==> src/rtl/square_pkg.sv <==
// Shared definitions for the square-wave audio path: decoder FSM states and
// default field widths common to the generator and decoder.
package square_pkg;

    localparam int unsigned DEF_CNT_W  = 21;
    localparam int unsigned DEF_DATA_W = 16;
    localparam int unsigned CNT_MAX    = (1 << DEF_CNT_W) - 1;

    typedef enum logic [1:0] {
        IDLE = 2'd0,
        ARM  = 2'd1,
        RUN  = 2'd2
    } state_t;

endpackage

==> src/rtl/square_level_det.sv <==
// Slices the sample stream into a high/low level and flags the cycle in which
// the level rises; the previous level keeps tracking even while the decoder is idle.
module square_level_det
    import square_pkg::*;
#(
    parameter int unsigned DATA_W = DEF_DATA_W,
    parameter int unsigned THRESH = 0
) (
    input  logic              clk,
    input  logic              rst_n,
    input  logic [DATA_W-1:0] sample,
    output logic              level_c,
    output logic              level_q,
    output logic              rise_c
);

    assign level_c = (sample > DATA_W'(THRESH));
    assign rise_c  = level_c & ~level_q;

    always_ff @(posedge clk or negedge rst_n) begin
        if (!rst_n) begin
            level_q <= 1'b0;
        end else begin
            level_q <= level_c;
        end
    end

endmodule

==> src/rtl/square_decode.sv <==
// Square-wave decoder: measures period, high length and volume of each completed
// period of the generator's sample stream, with counter-saturation timeout.
module square_decode
    import square_pkg::*;
#(
    parameter int unsigned CNT_W  = DEF_CNT_W,
    parameter int unsigned DATA_W = DEF_DATA_W,
    parameter int unsigned THRESH = 0
) (
    input  logic              clk,
    input  logic              rst_n,
    input  logic              enable,
    input  logic [DATA_W-1:0] sample,
    output logic              meas_valid,
    output logic [CNT_W-1:0]  meas_period,
    output logic [CNT_W-1:0]  meas_active,
    output logic [DATA_W-1:0] meas_volume,
    output logic              meas_err,
    output logic              timeout
);

    localparam logic [CNT_W-1:0] CNT_LIMIT = '1;

    state_t             state;
    state_t             state_nxt;
    logic               level_c;
    logic               level_q;
    logic               rise_c;
    logic [CNT_W-1:0]   cnt;
    logic [CNT_W-1:0]   high_cnt;
    logic [DATA_W-1:0]  vol_q;
    logic               err_q;
    logic               load_c;
    logic               step_c;
    logic               publish_c;
    logic               sat_c;

    square_level_det #(
        .DATA_W (DATA_W),
        .THRESH (THRESH)
    ) u_level_det (
        .clk     (clk),
        .rst_n   (rst_n),
        .sample  (sample),
        .level_c (level_c),
        .level_q (level_q),
        .rise_c  (rise_c)
    );

    always_ff @(posedge clk or negedge rst_n) begin
        if (!rst_n) begin
            state <= IDLE;
        end else begin
            state <= state_nxt;
        end
    end

    // Disable overrides everything; saturation without a rise falls back to ARM.
    always_comb begin
        state_nxt = state;
        if (!enable) begin
            state_nxt = IDLE;
        end else begin
            case (state)
                IDLE:    state_nxt = ARM;
                ARM:     if (rise_c) state_nxt = RUN;
                RUN:     if (!rise_c && (cnt == CNT_LIMIT)) state_nxt = ARM;
                default: state_nxt = IDLE;
            endcase
        end
    end

    // A rise at saturation still publishes: the rise takes priority over timeout.
    always_comb begin
        load_c    = 1'b0;
        step_c    = 1'b0;
        publish_c = 1'b0;
        sat_c     = 1'b0;
        if (enable) begin
            case (state)
                ARM: load_c = rise_c;
                RUN: begin
                    if (rise_c) begin
                        load_c    = 1'b1;
                        publish_c = 1'b1;
                    end else if (cnt == CNT_LIMIT) begin
                        sat_c = 1'b1;
                    end else begin
                        step_c = 1'b1;
                    end
                end
                default: ;
            endcase
        end
    end

    always_ff @(posedge clk or negedge rst_n) begin
        if (!rst_n) begin
            cnt      <= '0;
            high_cnt <= '0;
            vol_q    <= '0;
            err_q    <= 1'b0;
        end else if (load_c) begin
            cnt      <= CNT_W'(1);
            high_cnt <= CNT_W'(1);
            vol_q    <= sample;
            err_q    <= 1'b0;
        end else if (step_c) begin
            cnt      <= cnt + CNT_W'(1);
            high_cnt <= high_cnt + CNT_W'(level_c);
            err_q    <= err_q | (level_c & (sample != vol_q));
        end else begin
            cnt      <= '0;
            high_cnt <= '0;
            vol_q    <= '0;
            err_q    <= 1'b0;
        end
    end

    always_ff @(posedge clk or negedge rst_n) begin
        if (!rst_n) begin
            meas_valid  <= 1'b0;
            meas_period <= '0;
            meas_active <= '0;
            meas_volume <= '0;
            meas_err    <= 1'b0;
            timeout     <= 1'b0;
        end else begin
            meas_valid <= publish_c;
            timeout    <= sat_c;
            if (publish_c) begin
                meas_period <= cnt;
                meas_active <= high_cnt;
                meas_volume <= vol_q;
                meas_err    <= err_q;
            end
        end
    end

endmodule

==> config.mk <==
export PLATFORM = asap7
export DESIGN_NAME = square_decode
export DESIGN_NICKNAME = d
export VERILOG_FILES = /design/src/rtl/square_pkg.sv /design/src/rtl/square_level_det.sv /design/src/rtl/square_decode.sv
export SDC_FILE = /design/constraint.sdc
export NUM_CORES = 1
export LEC_CHECK = 0
export ABC_AREA = 1
export ABC_CLOCK_PERIOD_IN_PS = 530
export BUFFER_PORTS_ARGS = -buffer_cell BUFx4_ASAP7_75t_R
export CELL_PAD_IN_SITES_DETAIL_PLACEMENT = 0
export CELL_PAD_IN_SITES_GLOBAL_PLACEMENT = 1
export CORE_MARGIN = 1
export CORE_UTILIZATION = 52
export CORNER = TC
export DETAILED_ROUTE_END_ITERATION = 10
export GPL_TIMING_DRIVEN = 0
export HOLD_SLACK_MARGIN = 15.0
export PLACE_DENSITY_LB_ADDON = 0.1
export SKIP_LAST_GASP = 1
export SLEW_MARGIN = 20
export SYNTH_ARGS = -nofsm -noshare
export SYNTH_HDL_FRONTEND = slang
export SYNTH_SLANG_ARGS = --single-unit
==> constraint.sdc <==
# times in ps, capacitances in fF
create_clock -name clk -period 530 [get_ports clk]
set_input_delay 53 -clock clk [delete_from_list [all_inputs] [get_ports clk]]
set_output_delay 53 -clock clk [all_outputs]
set_load 1 [all_outputs]
==> metrics.md, run 1 <==
| Metric | Value |
|---|---|
| Outcome | finished, final reports clean |
| CP Data Arrival Time | 407 ps |
| GP Congestion | 0.535 |
| Yosys top cell by area | DFFASRHQNx1 |
| Slew margin rel. | 52.9% |
| Std-Cell Core Area | 178 µm² |
| DIE WIDTH | 15.5 µm |
| Vias in the first global route | 5794 |
| Crit share post-route | 65.7% |
| Clock Sinks | 123 |
| Leak | 93.5 nW |
| Critical path class | reg2reg |
| Post-DR vias/cell | 5.93 |
| Syn_area_per_cell | 0.152 µm² |
| Routed wire length per instance | 1.65 µm |
| DR vias | 5872 |
| Setup TNS | 0 ps |
| CTS tree | built |
| Worst hold path type | in2reg |
| MaxCap Viol Count | 0 |
| Cts hold-fix bufs | 26 |
| CP startpoint kind | flip-flop |
| DRC Markers | 0 |
| #FFs+latches synth | 123 |
| RSZ-0062 raised after global routing | no |
| Total grt overflow | 0 |
| GRT Util Overall | 8.67% |
| PostCTS Resize Cnt | 0 |
| CTS Buffer Depth | 2 |
| Clock Skew | 4.92 ps |
| First-pass GRT wire length | 2740 µm |
| Pwr per Cell Area | 3860 mW/mm² |
| Max Fclk | 2870 MHz |
| Final nets | 899 |
| Die height | 15.5 µm |
| Minimum clock period | 348 ps |
| CP max FO | 10 |
| Final worst slack | 182 ps |
| Dpl hpwl | 1210 µm |
| # Post-CTS Setup Buffers | 0 |
| Worst slack, placed | 184 ps |
| Synth area leaders | DFFASRHQNx1, NOR2x1, AO21x1 |
| Final setup violation count | 0 |
| Ys Warns | 1 |
| IO Port Bufs | 79 |
| Critical Path Sink Type | flip-flop |
| Final hold viol count | 0 |
| Sequential share of the synthesized area | 49.3% |
| Slew Viols, Final | 0 |
| Area growth from synthesis to layout | 25.9% |
| Starting Density | 53.2% |
| IO Count | 80 |
| Netlist cell types | 32 |
| Yosys top cell area share | 49.3% |
| Rows | 49 |
| Die area | 240 µm² |
| Routed Wire Length | 1640 µm |
| Synthesized instance count | 624 |
| Post-Syn Area | 94.6 µm² |
| H-tree Lvls | 4 |
| DR iter-0 viols | 123 |
| Filler Cells Inserted | 929 |
| Root buffer cell | BUFx4 |
| Total CTS buffers | 17 |
| Finished Cell Area | 119 µm² |
| Layout cell share with drive strength beyond 1 | 27.9% |
| DP Area | 112 µm² |
| Later-pin clock latency in the skew report | 83 ps |
| Worst EP required | 589 ps |
| ANT cells | 0 |
| Pre-antenna DRT Iters | 4 |
| Worst-Margin Slew | 151 ps |
| DRT antenna net count | 0 |
| Largest net degree at the start of global routing | 48 |
| VDD IR max | 1.76 mV |
| Clk slew on worst S/H paths | 15 ps |
==> synthesized netlist by cell type, drive strengths merged <==
master,instances
INV,115
NAND2,30
TIEHI,1
AND4,5
AOI211,3
AND2,16
NAND3,11
AO21,59
AND5,1
BUF,22
XOR2,17
AND3,14
NOR2,128
DFFASRHQN,123
OR2,4
OR4,1
OA21,8
XNOR2,16
NOR3,10
AOI21,12
OR3,2
OAI21,10
OAI22,16
==> where the power goes <==
group / total (mW) / switching (mW) / leakage, nW / internal (mW)
Sequential: 0.149 / 0.000225 / 17.3 / 0.149
Combinational: 0.0306 / 0.0184 / 69.3 / 0.0121
Clock: 0.279 / 0.122 / 6.88 / 0.157
==> critical path, cell delays in order, from the launching register on <==
cell and delay [ps]:
DFFASRHQNx1 80, NOR2x2 29, NAND2x2 24, NOR2x2 21, NAND3x2 28, NOR2x2 26, NAND2x1 22, OAI21x1 14
BUFx6f 27, BUFx6f 28, OAI22x1 16
==> state kept, by name, summed over array words and instances, names as in the netlist <==
register             count
vol_q                   16
meas_valid               1
meas_volume             16
err_q                    1
u_level_det.level_q      1
state                    2
meas_active             21
timeout                  1
meas_err                 1
meas_period             21
high_cnt                21
cnt                     21
==> path summary, 6_finish.rpt <==
kind	start	endpoint	slack [ps]	cells after the start
worst min-delay path	sample[13]	vol_q[13]	19	4
worst min register to register	err_q	err_q	62	1
worst max register to register	cnt[0]	vol_q[14]	182	10
min in group asynchronous	rst_n	meas_period[2]	23	4
worst max-delay path	cnt[0]	vol_q[14]	182	10
max in group asynchronous	rst_n	vol_q[13]	421	5
==> through the flow <==
step / total power [mW] / cells / hold slack (ps) / util, %
3_3_place_gp: 0.177 / 923 / 63.1 / 62.3
5_1_grt: 0.472 / 991 / 16.1 / 66.9
6_report: 0.459 / 991 / 19.1 / 66.9
3_5_place_dp: 0.179 / 925 / 63.3 / 62.8
2_1_floorplan: 0.166 / 746 / 31.8 / -
4_1_cts: 0.462 / 983 / 15.0 / 66.6
==> routing by layer <==
layer,wire (µm),track usage (%),up-vias
M5,47,2.80,0
M4,107,2.55,53
M1,-,-,2309
M3,811,17.0,253
M7,0,0,-
M2,673,20.4,3257
M6,0,0,0
==> cell families (layout without fill, tap and decap cells) <==
kind of cell              count (synthesis)  in the layout  synth area share [%]
AOI/OAI and AO/OA                       108            108                  12.1
other                                     1            123                0.0462
and+or+nand+nor                         222            222                  24.0
xor gates and xnor gates                 33             33                  5.60
DFF                                     123            123                  49.3
buffers and inverters                   137            284                  9.02
==> cell type report <==
class	count	area (µm²)	area share, %
clock buffers	19	3.75	3.15
inverters	115	5.06	4.25
tie cells	123	5.38	4.52
well taps	98	2.86	2.40
clock inverters	13	1.12	0.943
multi-input cells	363	39.4	33.1
flip-flops and latches	123	46.6	39.2
plain buffers	22	3.47	2.91
repair buffers	115	11.4	9.59
==> cells in the final DEF, fill, tap and decap left out <==
cell,netlist,final
BUFx12f,7,7
BUFx8,0,1
OR4x1,1,1
NOR2x2,7,7
OAI22x1,16,16
BUFx24,0,2
NOR3x1,4,4
INVx1,114,114
AND4x1,5,5
BUFx6f,6,6
AND3x1,14,14
AOI21x1,12,12
NAND2x2,4,4
OA21x2,8,8
INVx4,0,5
TIEHIx1,1,123
INVx6,0,1
AO21x1,59,59
NAND2x1,26,26
NOR3x2,6,6
BUFx3,7,7
AND5x1,1,1
NAND3x1,10,10
AOI211x1,3,3
BUFx4,0,80
BUFx10,0,17
AND2x2,15,15
OR2x2,4,4
OR3x1,2,2
BUFx2,2,36
INVx5,0,2
DFFASRHQNx1,123,123
AND2x4,1,1
NOR2x1,121,121
XNOR2x2,16,16
NAND3x2,1,1
OAI21x1,10,10
XOR2x2,17,17
INVx3,1,6
Power figures use the tool's default switching activity.
==> run 2, diff against run 1 <==
--- a/config.mk
+++ b/config.mk
@@ -6,12 +6,12 @@
 export NUM_CORES = 1
 export LEC_CHECK = 0
 export ABC_AREA = 1
-export ABC_CLOCK_PERIOD_IN_PS = 530
+export ABC_CLOCK_PERIOD_IN_PS = 310
 export BUFFER_PORTS_ARGS = -buffer_cell BUFx4_ASAP7_75t_R
 export CELL_PAD_IN_SITES_DETAIL_PLACEMENT = 0
 export CELL_PAD_IN_SITES_GLOBAL_PLACEMENT = 1
 export CORE_MARGIN = 1
-export CORE_UTILIZATION = 52
+export CORE_UTILIZATION = 44
 export CORNER = TC
 export DETAILED_ROUTE_END_ITERATION = 10
 export GPL_TIMING_DRIVEN = 0
==> constraint.sdc (replaced) <==
# times in ps, capacitances in fF
create_clock -name clk -period 310 [get_ports clk]
set_input_delay 31 -clock clk [delete_from_list [all_inputs] [get_ports clk]]
set_output_delay 31 -clock clk [all_outputs]
set_load 1 [all_outputs]
==> run 2 against run 1 <==
Compared with the run above: clock power up 72%; worst hold slack lost 0.94 ps; combinational power up 89%; critical path depth unchanged; sequential power up 71%; wire length rose by 8.4%; design area is 3.4% higher; largest cell class unchanged; highest routed layer unchanged.
==> metrics.md, run 2 (synthesis results as in run 1) <==
| Metric | Value |
|---|---|
| Starting Density | 44.3% |
| Std-Cell Core Area | 213 µm² |
| CP Data Arrival Time | 360 ps |
| Gate power share | 7.3% |
| VDD IR max | 3.40 mV |
| Worst EP required | 370 ps |
| IO Port Bufs | 79 |
| Total CTS buffers | 17 |
| Global routing's busiest layer | M2 |
| Dpl hpwl | 1270 µm |
| Clock Skew | 5.80 ps |
| Pre-antenna DRT Iters | 3 |
| Clock Sinks | 123 |
| Worst hold path type | in2reg |
| Max Fclk | 3330 MHz |
| Net Sw Power | 245 µW |
| M3 Resource Use GR | 16.5% |
| H-tree Lvls | 4 |
| Vias in the first global route | 5995 |
| Final hold slack | 18.2 ps |
| DR iter-0 viols | 126 |
| Routing usage on M2 | 18.3% |
| Pwr per Cell Area | 6450 mW/mm² |
| Routed Wire Length | 1780 µm |
| CTS Buffer Depth | 2 |
| Finished Cell Area | 123 µm² |
| DIE WIDTH | 16.7 µm |
| Largest net degree at the start of global routing | 40 |
| Die height | 16.7 µm |
| Final hold viol count | 0 |
| Clk slew on worst S/H paths | 15 ps |
| Post-DR vias/cell | 5.91 |
| GP Congestion | 0.532 |
| Minimum clock period | 300 ps |
| Final nets | 934 |
| Crit share post-route | 96.7% |
| Outcome | finished, final reports clean |
| M4 usage | 2.62% |
| Finished Layout Cells | 1035 |
| Placed cells | 936 |
| Total power | 794 µW |
| Root buffer cell | BUFx4 |
| Total grt overflow | 0 |
| RSZ-0062 raised after global routing | no |
| Seq pwr share | 32.2% |
| Critical path class | reg2reg |
| Layout cell share with drive strength beyond 1 | 30.6% |
| CP max FO | 5 |
| Final worst slack | 10.1 ps |
| Later-pin clock latency in the skew report | 83 ps |
| Rows | 54 |
| Critical Path Sink Type | flip-flop |
| Slew Viols, Final | 0 |
| Routed wire length per instance | 1.72 µm |
| MaxCap Viol Count | 0 |
| ANT cells | 0 |
| Sw Ratio | 30.9% |
| Worst-Margin Slew | 106 ps |
| Die area | 278 µm² |
| CP startpoint kind | flip-flop |
| CTS tree | built |
| Int Power | 548 µW |
| First-pass GRT wire length | 2930 µm |
| Slew margin rel. | 66.8% |
| Leak | 100 nW |
| IO Count | 80 |
| Clock power share | 60.5% |
| DP Area | 112 µm² |
| Commonest non-fill, non-tap cells in the layout | DFFASRHQNx1, TIEHIx1, NOR2x1, INVx1, BUFx4 |
| Area growth from synthesis to layout | 30.2% |
| GRT Util Overall | 8.08% |
| Final setup violation count | 0 |
| DRT antenna net count | 0 |
| DRC Markers | 0 |
| DR vias | 6120 |
| Worst slack, placed | -32.4 ps |
[run 2: cell count changes in the layout (fill, tap and decap cells not counted), sizes merged]
cell,delta
BUF,+35
CKINVDC,+1
INV,-2
[run 2: layer usage]
metal  wire (µm)  up-vias
M7             0        -
M6             0        0
M5            38        0
M4           107       56
M3           914      214
M2           715     3474
M1             -     2376
[run 2: final cells by class]
class                           count  area, µm²
Tap cell                          108       3.15
Clock inverter                     12       1.30
Tie cell                          123       5.38
Sequential cell                   123       46.6
Buffer                             22       3.82
Clock buffer                       19       3.75
Fill cell                        1153       90.3
Multi-Input combinational cell    363       39.4
Timing Repair Buffer              150       14.6
Inverter                          115       5.06
[run 2: metrics by stage]
step	TNS [ps]	util (%)
floorplan	-33.8	-
global placement	-1298	52.1
detailed placement	-1447	52.7
CTS	0	57.3
global route	0	57.7
finish	0	57.7
[run 2: path summary, 6_finish.rpt]
kind                             start  endpoint  slack (ps)  cells past startpoint
worst max-delay path            cnt[1]  vol_q[9]          10                     10
worst min-delay path            enable  state[0]          18                      5
worst max register to register  cnt[1]  vol_q[9]          10                     10
worst min register to register   err_q     err_q          61                      1
max in group asynchronous        rst_n  vol_q[4]         163                      7
min in group asynchronous        rst_n    cnt[6]          21                      5
[run 2: worst max-delay path, cell delays in order, from the launching register on]
cell	delay, ps
DFFASRHQNx1	67
NOR2x2	21
NAND2x2	20
NOR2x2	20
NAND3x2	23
NOR2x2	19
NAND2x2	15
OAI21x1	17
BUFx4f	31
BUFx6f	25
OAI22x1	13
[run 2: power by group through the flow]
stage | logic, mW | registers (mW) | clock network [mW]
6_report | 0.0579 | 0.255 | 0.481
4_1_cts | 0.0575 | 0.255 | 0.488
3_5_place_dp | 0.0462 | 0.262 | 0
3_3_place_gp | 0.0409 | 0.262 | 0
5_1_grt | 0.0616 | 0.255 | 0.502
2_1_floorplan | 0.0223 | 0.262 | 0
[run 2: repair_timing]
action,4_1_cts,5_1_grt
pin swaps,3,3
hold buffers,53,0
gates resized for setup,0,10
hold endpoints to repair,105,0
setup buffers,11,1
gates cloned,0,3
setup endpoints to repair,59,35
==> run 3, diff against run 2 <==
--- a/config.mk
+++ b/config.mk
@@ -6,17 +6,15 @@
 export NUM_CORES = 1
 export LEC_CHECK = 0
 export ABC_AREA = 1
-export ABC_CLOCK_PERIOD_IN_PS = 310
+export ABC_CLOCK_PERIOD_IN_PS = 240
 export BUFFER_PORTS_ARGS = -buffer_cell BUFx4_ASAP7_75t_R
-export CELL_PAD_IN_SITES_DETAIL_PLACEMENT = 0
-export CELL_PAD_IN_SITES_GLOBAL_PLACEMENT = 1
 export CORE_MARGIN = 1
-export CORE_UTILIZATION = 44
+export CORE_UTILIZATION = 54
 export CORNER = TC
 export DETAILED_ROUTE_END_ITERATION = 10
 export GPL_TIMING_DRIVEN = 0
 export HOLD_SLACK_MARGIN = 15.0
-export PLACE_DENSITY_LB_ADDON = 0.1
+export PLACE_DENSITY = 0.79
 export SKIP_LAST_GASP = 1
 export SLEW_MARGIN = 20
 export SYNTH_ARGS = -nofsm -noshare
==> constraint.sdc (replaced) <==
# times in ps, capacitances in fF
create_clock -name clk -period 240 [get_ports clk]
set_input_delay 24 -clock clk [delete_from_list [all_inputs] [get_ports clk]]
set_output_delay 24 -clock clk [all_outputs]
set_load 1 [all_outputs]
==> run 3 against run 2 <==
Compared with the run above: the flow now finishes with violations (setup timing); combinational power increased by 34%; utilization increased by 18 points; design area increased by 5.0%; sequential share of layout area decreased by 1.8 points; critical endpoint is now vol_q[5].
==> metrics.md, run 3 (synthesis results as in run 1) <==
| Metric | Value |
|---|---|
| Delay-heaviest family, CP | simple AND/OR/NAND/NOR gates |
| M2 WL | 671 µm |
| CP startpoint | cnt[1] |
| Final worst slack | -59.1 ps |
| Dpl hpwl | 1270 µm |
| CTS tree | built |
| Critical path, cell by cell | NOR2x2 > NAND2x2 > NOR2x2 > NAND3x2 > NOR2x2 > NAND2x2 > OAI21x1 > BUFx6f > BUFx12f > OAI22x1 |
| IO Port Bufs | 79 |
| GRT Util Overall | 10.4% |
| CP startpoint kind | flip-flop |
| MaxCap Viol Count | 0 |
| M3 WL | 1060 µm |
| Routed Wire Length | 1980 µm |
| Pwr per Cell Area | 8510 mW/mm² |
| Clock Sinks | 123 |
| Pre-antenna DRT Iters | 3 |
| Final nets | 960 |
| FF-to-FF setup slack | -59 ps |
| Failing checks | setup timing |
| Slew margin rel. | 43.6% |
| Later-pin clock latency in the skew report | 84 ps |
| Largest net degree at the start of global routing | 45 |
| Reg2Reg Depth | 10 |
| ANT cells | 0 |
| Rows | 48 |
| RSZ-0062 raised after global routing | yes |
| Worst path slowest cell | DFFASRHQNx1 |
| Crit path depth | 10 |
| Commonest non-fill, non-tap cells in the layout | DFFASRHQNx1, TIEHIx1, INVx1, NOR2x1, BUFx4 |
| Root buffer cell | BUFx4 |
| Max Fclk | 3340 MHz |
| Top Layer Used | M5 |
| Slew Viols, Final | 0 |
| Area growth from synthesis to layout | 36.7% |
| Final hold slack | 20.6 ps |
| CP max FO | 10 |
| Crit share post-route | 125% |
| Critical path class | reg2reg |
| Routed wl M4 | 182 µm |
| DRT antenna net count | 0 |
| Crit path top cell by count | NOR2x2 |
| Die area | 232 µm² |
| RR Startpoint | cnt[1] |
| GP Congestion | 0.550 |
| Starting Density | 55.4% |
| DRC Markers | 0 |
| CTS Buffer Depth | 2 |
| Routed wire length per instance | 1.88 µm |
| Std-Cell Core Area | 171 µm² |
| Minimum clock period | 299 ps |
| Total grt overflow | 0 |
| DIE WIDTH | 15.2 µm |
| Total CTS buffers | 17 |
| Crit path buffers/inverters | 2 |
| Post-DR vias/cell | 6.21 |
| VDD IR max | 4.20 mV |
| Hold path start | sample[15] |
| CP Data Arrival Time | 358 ps |
| Worst hold path type | in2reg |
| Final hold viol count | 0 |
| DR iter-0 viols | 136 |
| Critical Path Sink Type | flip-flop |
| Worst EP required | 299 ps |
| Worst-Margin Slew | 180 ps |
| DR vias | 6519 |
| Clk slew on worst S/H paths | 14 ps |
| Filler Cells Inserted | 725 |
| H-tree Lvls | 4 |
| Total power | 1.10 mW |
| Clock Skew | 5.49 ps |
| Worst r2r dst | vol_q[5] |
| First-pass GRT wire length | 3080 µm |
| Layout cell share with drive strength beyond 1 | 35.7% |
| Die height | 15.2 µm |
| Worst path max stage delay | 69 ps |
| Fin util | 75.7% |
| IO Count | 80 |
| Critical Path Sink | vol_q[5] |
| Final setup violation count | 98 |
| Vias in the first global route | 6333 |
| Leak | 115 nW |
| Outcome | complete, but fails checks |
[run 3: cell types whose count changed in the layout (fill, tap and decap cells not counted), moves of 5 or more]
cell	delta
NOR2x1	-28
BUFx3	+8
INVx4	-5
BUFx12f	+10
NOR2x2	+28
BUFx8	+5
BUFx6f	+7
[run 3: tightest hold or removal path: stages]
cell and delay, ps:
BUFx4 23, BUFx2 20, BUFx2 18, INVx1 6
BUFx2 16, OAI22x1 8
[run 3: through the flow]
stage	area (µm²)	setup slack, ps	cells	setup TNS [ps]
after detailed placement	112	-100	923	-8179
after CTS	124	-53.3	1031	-2915
after floorplan	99.9	-73.6	746	-3913
after global routing	129	-68.2	1049	-4247
after global placement	111	-94.5	921	-7748
final	129	-59.1	1049	-3442
[run 3: worst min-delay path by stage]
stage / slack [ps] / cells past startpoint / end
final: 21 / 6 / vol_q[15]
after detailed placement: 48 / 1 / meas_period[6]
after CTS: 16 / 6 / vol_q[3]
after global routing: 16 / 6 / vol_q[6]
after global placement: 57 / 3 / vol_q[8]
after floorplan: 3 / 0 / cnt[0]
[run 3: timing repair]
action                     CTS  global route
setup endpoints to repair  121           120
setup buffers               18            11
resized for setup           23            59
hold buffers                55             0
gates cloned                 4             8
hold endpoints to repair    61             0
pin swaps                   16            24
[run 3: layer usage]
metal | up-vias | global-route usage [%]
M7 | - | 0
M6 | 0 | 0
M5 | 0 | 3.18
M4 | 64 | 2.59
M3 | 402 | 22.4
M2 | 3626 | 22.6
M1 | 2427 | -
[run 3: power by group]
part	switching, mW	internal (mW)
clock network	0.241	0.451
logic	0.0446	0.0326
registers	0.000581	0.330
[run 3: final cells by class]
class	instances	area, µm²	area share (%)
inverters	115	5.06	3.91
well taps	96	2.80	2.17
repair buffers	176	17.6	13.6
clock buffers	28	5.31	4.11
flip-flops and latches	123	46.6	36.1
clock inverters	3	0.219	0.169
multi-input cells	363	41.3	31.9
plain buffers	22	5.00	3.87
tie cells	123	5.38	4.16
